--- src/rtl/vigenere_stream_cipher.sv ---
// ---------------------------------------------------------------------------
// vigenere_stream_cipher
//
// Streaming Vigenere engine. A table of KEY_LEN shift values (each 0..25) is
// loaded while idle, then characters stream through one per cycle. Letters are
// shifted by the current key slot (upper/lower case preserved) and advance the
// key index; every other byte passes unchanged and leaves the index alone.
//
// Ports:
//   clk, rst          clock; synchronous active-high reset
//   mode              0 = encrypt, 1 = decrypt (captured on start)
//   key_len           active key length (captured on start, 0 -> 1,
//                     values above KEY_LEN clamp to KEY_LEN)
//   key_wr/key_addr/key_data   key slot write port, idle state only
//   start / stop      enter / leave the streaming state
//   in_valid/in_ready/in_char  input byte handshake
//   out_valid/out_ready/out_char  registered output byte handshake
//   busy              high while streaming
// ---------------------------------------------------------------------------
module vigenere_stream_cipher #(
  parameter int KEY_LEN = 4,
  parameter int KIDX_W  = 2
) (
  input  logic              clk,
  input  logic              rst,
  input  logic              mode,
  input  logic [KIDX_W:0]   key_len,
  input  logic              key_wr,
  input  logic [KIDX_W-1:0] key_addr,
  input  logic [4:0]        key_data,
  input  logic              start,
  input  logic              stop,
  input  logic              in_valid,
  output logic              in_ready,
  input  logic [7:0]        in_char,
  output logic              out_valid,
  input  logic              out_ready,
  output logic [7:0]        out_char,
  output logic              busy
);

  typedef enum logic [0:0] {
    ST_LOAD = 1'b0,
    ST_RUN  = 1'b1
  } state_t;

  localparam logic [KIDX_W:0] LEN_MAX = (KIDX_W+1)'(KEY_LEN);

  state_t              state_r;
  logic [4:0]          key_r [KEY_LEN];
  logic [KIDX_W:0]     len_r;
  logic [KIDX_W-1:0]   idx_r;
  logic                mode_r;
  logic                out_valid_r;
  logic [7:0]          out_char_r;

  logic                in_ready_s;
  logic                accept_s;
  logic                letter_s;
  logic                idx_last_s;
  logic [4:0]          key_cur_s;
  logic [7:0]          xform_s;
  logic [KIDX_W:0]     len_clamp_s;

  // Reduce a 5-bit value (0..31) to 0..25.
  function automatic logic [4:0] mod26(input logic [4:0] v);
    if (v >= 5'd26) begin
      mod26 = v - 5'd26;
    end else begin
      mod26 = v;
    end
  endfunction

  function automatic logic is_lower(input logic [7:0] c);
    return (c >= 8'h61) && (c <= 8'h7A);
  endfunction

  function automatic logic is_upper(input logic [7:0] c);
    return (c >= 8'h41) && (c <= 8'h5A);
  endfunction

  // Shift a letter within its own case; k is already 0..25 so a single
  // conditional subtract keeps the 6-bit offset inside 0..25.
  function automatic logic [7:0] shift_char(input logic [7:0] c,
                                            input logic [4:0] k,
                                            input logic       dec);
    logic [7:0] base;
    logic [7:0] diff;
    logic [5:0] sum;
    if (is_lower(c)) begin
      base = 8'h61;
    end else begin
      base = 8'h41;
    end
    diff = c - base;
    if (dec) begin
      sum = diff[5:0] + 6'd26 - {1'b0, k};
    end else begin
      sum = diff[5:0] + {1'b0, k};
    end
    if (sum >= 6'd26) begin
      sum = sum - 6'd26;
    end else begin
      sum = sum;
    end
    if (is_lower(c) || is_upper(c)) begin
      shift_char = base + {2'b00, sum};
    end else begin
      shift_char = c;
    end
  endfunction

  // Handshake, transform and key-length clamping.
  always_comb begin
    in_ready_s = (state_r == ST_RUN) && (!out_valid_r || out_ready);
    accept_s   = in_valid && in_ready_s;
    letter_s   = is_lower(in_char) || is_upper(in_char);
    key_cur_s  = key_r[idx_r];
    xform_s    = shift_char(in_char, key_cur_s, mode_r);
    idx_last_s = ({1'b0, idx_r} == (len_r - (KIDX_W+1)'(1)));
    if (key_len == {(KIDX_W+1){1'b0}}) begin
      len_clamp_s = (KIDX_W+1)'(1);
    end else if (key_len > LEN_MAX) begin
      len_clamp_s = LEN_MAX;
    end else begin
      len_clamp_s = key_len;
    end
  end

  assign in_ready  = in_ready_s;
  assign out_valid = out_valid_r;
  assign out_char  = out_char_r;
  assign busy      = (state_r == ST_RUN);

  // Control FSM, key table, key index and the output register.
  always_ff @(posedge clk) begin
    if (rst) begin
      state_r     <= ST_LOAD;
      for (int i = 0; i < KEY_LEN; i++) begin
        key_r[i] <= 5'd0;
      end
      len_r       <= (KIDX_W+1)'(1);
      mode_r      <= 1'b0;
      idx_r       <= {KIDX_W{1'b0}};
      out_valid_r <= 1'b0;
      out_char_r  <= 8'h00;
    end else begin
      case (state_r)
        ST_LOAD: begin
          if (key_wr) begin
            key_r[key_addr] <= mod26(key_data);
          end
          if (start) begin
            mode_r  <= mode;
            len_r   <= len_clamp_s;
            idx_r   <= {KIDX_W{1'b0}};
            state_r <= ST_RUN;
          end
        end
        ST_RUN: begin
          // A byte accepted in the stop cycle is still processed normally.
          if (stop) begin
            state_r <= ST_LOAD;
          end
          if (accept_s && letter_s) begin
            idx_r <= idx_last_s ? {KIDX_W{1'b0}} : idx_r + KIDX_W'(1);
          end
        end
        default: begin
          state_r <= ST_LOAD;
        end
      endcase

      // Output stage: load on accept, otherwise drain when the sink takes it.
      if (accept_s) begin
        out_valid_r <= 1'b1;
        out_char_r  <= xform_s;
      end else if (out_ready) begin
        out_valid_r <= 1'b0;
      end
    end
  end

endmodule

--- config.mk ---
export PLATFORM = asap7
export DESIGN_NAME = vigenere_stream_cipher
export DESIGN_NICKNAME = d
export VERILOG_FILES = /design/src/rtl/vigenere_stream_cipher.sv
export SDC_FILE = /design/constraint.sdc
export NUM_CORES = 1
export LEC_CHECK = 0
export CORE_UTILIZATION = 55
export CORNER = TC
export DETAILED_ROUTE_END_ITERATION = 16
export DONT_BUFFER_PORTS = 1
export PLACE_DENSITY = 0.74
export SLEW_MARGIN = 10
export SYNTH_ARGS = -nofsm -noshare
export SYNTH_HDL_FRONTEND = slang
export SYNTH_SLANG_ARGS = --single-unit
export TNS_END_PERCENT = 10
--- constraint.sdc ---
# times in ps, capacitances in fF
create_clock -name clk -period 782 [get_ports clk]
set_input_delay 39.1 -clock clk [delete_from_list [all_inputs] [get_ports clk]]
set_output_delay 39.1 -clock clk [all_outputs]
set_load 2 [all_outputs]
==> results of run 1 <==
worst max-delay path by stage:
stage,end,slack [ps],cells past startpoint
5_1_grt,out_char[5],122,16
4_1_cts,out_char[2],143,16
2_1_floorplan,out_char[2],166,19
6_report,out_char[2],144,16
3_3_place_gp,out_char[5],156,16
3_5_place_dp,out_char[2],146,16
cell families (layout without fill, tap and decap cells):
group,count (synthesis),after routing,synth area share
adders and majority gates,6,6,0.0256
AOI/OAI and AO/OA,106,106,0.310
xor gates and xnor gates,12,12,0.0457
buffers and inverters,63,63,0.0827
DFF,38,38,0.263
and+or+nand+nor,121,121,0.273
timing repair:
item | 4_1_cts | 5_1_grt
gates resized for setup | 0 | 0
hold endpoints to repair | 24 | 0
setup buffers | 0 | 0
hold buffers | 8 | 0
report_power, final:
part           internal (mW)  switching, mW
logic                 0.0216         0.0248
registers             0.0606        0.00247
clock network        0.00990         0.0198
cell type report:
type / count / area, um^2 / share of cell area
tap: 64 / 1.87 / 0.0426
sequential: 38 / 11.1 / 0.253
timing repair buffer: 8 / 0.583 / 0.0133
multi-input combinational: 245 / 27.6 / 0.630
clock inverter: 2 / 0.146 / 0.00333
inverter: 47 / 2.06 / 0.0469
clock buffer: 6 / 0.481 / 0.0110
flip-flops by register name (all words and copies together) (netlist names), named ones only:
signal	cells
mode_r	1
out_char	8
idx_r	2
busy	1
key_r	20
out_valid	1
len_r	3
stage by stage:
stage               total power [mW]  worst slack [ps]  hold WS (ps)  std cells  cell area (um^2)
finish                         0.139               144          1.51        410              43.8
global route                   0.143               122        0.0512        410              43.8
CTS                            0.139               143          2.01        410              43.8
detailed placement             0.111               146          37.5        394              42.6
global placement               0.110               156          37.2        394              42.6
floorplan                      0.110               166          51.0        346              42.2
synthesized netlist by cell type:
cell type / number
AND2x2: 13
AND3x1: 13
AND4x1: 5
AND5x1: 2
AO211x2: 2
AO21x1: 13
AO221x1: 4
AO22x1: 1
AO31x2: 1
AO32x1: 3
AOI211x1: 4
AOI21x1: 7
AOI221x1: 1
BUFx2: 12
BUFx4f: 1
BUFx6f: 3
DFFHQNx1: 38
FAx1: 4
INVx1: 47
MAJx2: 2
NAND2x1: 22
NAND3x1: 5
NOR2x1: 15
NOR3x1: 3
OA211x2: 21
OA21x2: 17
OA22x2: 1
OA31x2: 3
OA33x2: 2
OAI21x1: 21
OAI22x1: 5
OR2x2: 6
OR3x1: 27
OR3x2: 1
OR4x1: 5
OR5x1: 4
XNOR2x2: 9
XOR2x2: 3
per-layer routing:
layer  up-vias  global-route usage  routed length [um]
M7           -                   0                   0
M6           0                   0                   0
M5           0              0.0220                  33
M4          27              0.0255                  72
M3         175               0.171                 372
M2        1656               0.178                 282
M1        1219                   -                   -
worst reg2reg max path: cells and delay by family, from the launching register on:
kind / cells / stage delay (ps)
AO/OA/AOI/OAI: 8 / 282
adder cells (fa/ha/maj): 1 / 43
flip-flops: 1 / 117
buffers and inverters: 1 / 8
AND/OR/NAND/NOR: 6 / 192
==> metrics.yaml, run 1 <==
finish:
  nNetsFinal: 375
  mostFrequentLayoutCells: "INVx1 (47), DFFHQNx1 (38), OR3x1 (27), NAND2x1 (22)"
  drive_gt1_frac: 0.280
  area_delta_synth_final_pct: 3.91
  final_common_cell: "INVx1"
  n_fill_cell: 417
  fin_util: 0.583
  antenna_cells: 0
synthesis:
  syn-num-nets: 376
  ys_top_cells_by_area: "DFFHQNx1 (26%), OA211x2 (5.8%), OAI21x1 (5.8%)"
  ys_types: 38
  yosysTopAreaCellShare: 0.263
  yosysSeqAreaShare: 0.263
  synth-seq-cells: 38
  synth_top_area_cell: "DFFHQNx1"
  netlist_instances: 346
  syn_avg_cell_area_um2: 0.122
  yosysWarnings: 1
  synth_area_um2: 42.2
critical_path:
  critical_path_class: "reg2reg"
  start_kind: "flip-flop"
  cp-end-kind: "flip-flop"
  cp_top_family: "compound AO/OA/AOI/OAI gates"
  cp_max_fo: 19
  reg2reg_slack_ps: 144
  reg2reg_to: "out_char[2]"
  path_cells: "NAND2x1 > OA211x2 > NOR3x1 > OR2x2 > INVx1 > OR3x1 > OAI21x1 > FAx1 > OA31x2 > OA211x2 > OR5x1 > OA211x2 > OR4x1 > OA211x2 > OA31x2 > OA21x2"
  slowest_stage: "DFFHQNx1"
  path_buf_inv: 1
  cp.required_ps: 838
  critPathMostFrequentCell: "OA211x2"
  reg2reg_depth: 16
  max_stage_delay_ps: 117
  arrival_ps: 694
die:
  die_h_um: 10.8
  start_util: 0.561
  fp-row-count: 32
  design.core.area_um2: 75.1
  die_x_um: 10.8
  dieArea_um2: 116
  io_pins: 37
global_route:
  grt.total_usage: 0.0819
  grt_pass1_vias: 2761
  overflow: 0
  grt_pass1_wl_mm: 1.23
  grt_max_degree: 20
clocking:
  cts_buffer_depth: 2
  numClockSinks: 38
  clk_latency_ps: 55
  cts_buffers: 5
  cts_tree: "done"
  clkSlewWorstSetupHoldPaths_ps: 38
  htreeDepth: 2
  ctsRootBufferMaster: "BUFx2"
pwr:
  peakVddDrop_uv: 869
  p_per_area_mw_per_mm2: 3180
  p_leak_nw: 35.6
timing:
  timing.final.crit_share: 0.816
  fmax_mhz: 1570
  hold_viol: 0
  rsz0062_at_grt: "no"
  fin_crit_ps: 638
  relSlewSlack: 0.557
  setup_tns_ps: 0
  setup_viol: 0
  final_max_slew_viol_count: 0
  worst_slew_pin_slew_ps: 142
  skew_ps: 6.71
detailed_routing:
  first_iter_violations: 70
  firstDrtPassIters: 3
  via_per_inst: 7.50
  antenna_left: 0
  num_vias: 3077
  drt-total-wl_um: 760
  drc: 0
  route.detailed.wl_per_inst_um: 1.85
run:
  drv_cap: 0
placement:
  port_buffers: 0
  post-dp-hpwl_um: 602
  gp_congestion: 0.553
outcome:
  status: "finished clean"
min_path:
  hold_path_class: "in2reg"
  holdPathStages: 2
  hold-path-endpoint: "out_char[5]"
  hp-start: "in_char[5]"
Note: power is estimated with default switching activity, not from simulation.
==> run 2: changes to the inputs <==
Settings changed: PLACE_DENSITY 0.74 to 0.77.
Clock period 782 ps to 540 ps, I/O delays scaled along.
==> run 2 against run 1 <==
The run now ends with negative setup slack unresolved. Critical path type unchanged. Highest routed layer unchanged. Register-to-register slack got worse by 170 ps. First-iteration DRC count increased by 24%. Power increased by 71%. Die area unchanged. Largest cell class unchanged.
==> metrics.yaml, run 2 (same netlist as run 1, synthesis figures left out) <==
detailed_routing:
  route.detailed.wl_per_inst_um: 1.77
  firstDrtPassIters: 4
  first_iter_violations: 87
  antenna_left: 0
  drc: 0
  drt-total-wl_um: 853
  num_vias: 3417
  via_per_inst: 7.09
finish:
  drive_gt1_frac: 0.404
  mostFrequentLayoutCells: "BUFx2 (58), INVx1 (47), DFFHQNx1 (38), OR3x1 (27), BUFx3 (26)"
  nNetsFinal: 447
  register_area_um2: 11.1
  final_area_um2: 50.0
  regMostFlops: "key_r"
  n_fill_cell: 379
  final_cells: 482
  largest_register_ffs: 20
  fin_util: 0.665
  area_delta_synth_final_pct: 18.6
  multi_input_area_um2: 27.6
  final_common_cell: "BUFx2"
  antenna_cells: 0
timing:
  relSlewSlack: 0.719
  hold_viol: 0
  fin_ws_ps: -23.4
  setup_viol: 7
  whs_ps: 0.955
  worst_slew_pin_slew_ps: 90.0
  final_max_slew_viol_count: 0
  fmax_mhz: 1770
  timing.final.crit_share: 1.04
  setup_tns_ps: -124
  fin_crit_ps: 563
  skew_ps: 5.02
  rsz0062_at_grt: "yes"
pwr:
  p_switching_mw: 0.0735
  peakVddDrop_uv: 1660
  p_leak_nw: 46.1
  p_seq_frac: 0.384
  p_int_mw: 0.164
  power_frac_comb: 0.330
  p_per_area_mw_per_mm2: 4760
  clockPowerShare: 0.287
  swShare: 0.309
  total_power_mw: 0.238
global_route:
  grt_pass1_vias: 3183
  overflow: 0
  grt_use_m3: 0.200
  use_m2: 0.193
  grt_pass1_wl_mm: 1.38
  grt_max_degree: 17
  grt.busiest_layer: "M3"
  use_m4: 0.0294
  grt.total_usage: 0.0923
placement:
  gp_congestion: 0.545
  port_buffers: 0
  place_ws_ps: -20.6
  place_area_um2: 45.0
  placed_cells: 421
  post-dp-hpwl_um: 634
run:
  drv_cap: 0
critical_path:
  max_stage_delay_ps: 60
  cp_max_fo: 9
  cp-end-kind: "flip-flop"
  slowest_stage: "DFFHQNx1"
  cp.required_ps: 585
  start_kind: "flip-flop"
  critical_path_class: "reg2reg"
  arrival_ps: 609
  path_cells: "BUFx6f > NAND2x1 > OA211x2 > OA21x2 > OR2x2 > INVx1 > OR3x1 > OAI21x1 > FAx1 > OA31x2 > OA211x2 > OR5x1 > OA211x2 > OR4x1 > AOI21x1 > AO221x1 > AO32x1"
  critPathMostFrequentCell: "OA211x2"
outcome:
  violations: "negative setup slack"
  status: "complete, but fails checks"
die:
  fp-row-count: 32
  die_h_um: 10.8
  die_x_um: 10.8
  io_pins: 37
  start_util: 0.561
  dieArea_um2: 116
  design.core.area_um2: 75.1
clocking:
  htreeDepth: 2
  numClockSinks: 38
  cts_buffer_depth: 2
  ctsRootBufferMaster: "BUFx2"
  cts_setup_buffers: 0
  cts_tree: "done"
  clkSlewWorstSetupHoldPaths_ps: 42
  cts_buffers: 5
  clk_latency_ps: 56
min_path:
  hold_path_class: "in2reg"
==> run 2: cell types whose count changed in the layout (fill, tap and decap cells not counted) <==
| cell | before | now |
|---|---|---|
| BUFx3 | 0 | 26 |
| BUFx24 | 0 | 1 |
| BUFx4f | 1 | 0 |
| INVx5 | 0 | 1 |
| INVx3 | 2 | 0 |
| BUFx6f | 0 | 1 |
| BUFx2 | 13 | 58 |
| BUFx10 | 0 | 1 |
==> run 2: path summary, 6_finish.rpt <==
check / start / endpoint / slack, ps / depth (start not counted)
worst min register to register: key_r[3][4] / key_r[3][4] / 51 / 1
worst min-delay path: in_char[3] / out_char[3] / 1 / 4
worst max register to register: flip-flop / out_char[5] / -23 / 17
worst max-delay path: flip-flop / out_char[5] / -23 / 17
==> run 2: power groups by stage <==
stage                     Clock [mW]  Sequential, mW  Combinational [mW]
final                         0.0682          0.0912              0.0785
after global routing          0.0708          0.0915              0.0818
after CTS                     0.0679          0.0912              0.0777
after detailed placement           0          0.0950              0.0726
after global placement             0          0.0949              0.0716
after floorplan                    0          0.0936              0.0653
==> run 2: timing repair <==
action                                  in CTS  in global routing
pin swaps                                    1                  1
endpoints found under the hold margin       29                  4
resized for setup                            0                  0
hold buffers                                50                  3
endpoints found under the setup margin       7                  7
==> run 2: cell type report <==
cell class | instances | share of cell area
Timing Repair Buffer | 80 | 0.126
Clock inverter | 1 | 0.00204
Multi-Input combinational cell | 245 | 0.552
Clock buffer | 7 | 0.0201
Tap cell | 64 | 0.0373
Sequential cell | 38 | 0.222
Inverter | 47 | 0.0411
==> run 2: critical path: cells and delay by family (launching register included) <==
family / cells / cell delay (ps)
flops: 1 / 60
buf+inv: 2 / 33
simple gates: 5 / 148
compound gates: 9 / 273
fa+ha+maj: 1 / 37
==> run 2: layer usage <==
layer | share of wire | routed length, um | up-vias
M7 | 0 | 0 | -
M4 | 0.10 | 87 | 32
M6 | 0 | 0 | 0
M2 | 0.35 | 301 | 1814
M1 | - | - | 1363
M5 | 0.034 | 29 | 0
M3 | 0.51 | 434 | 208
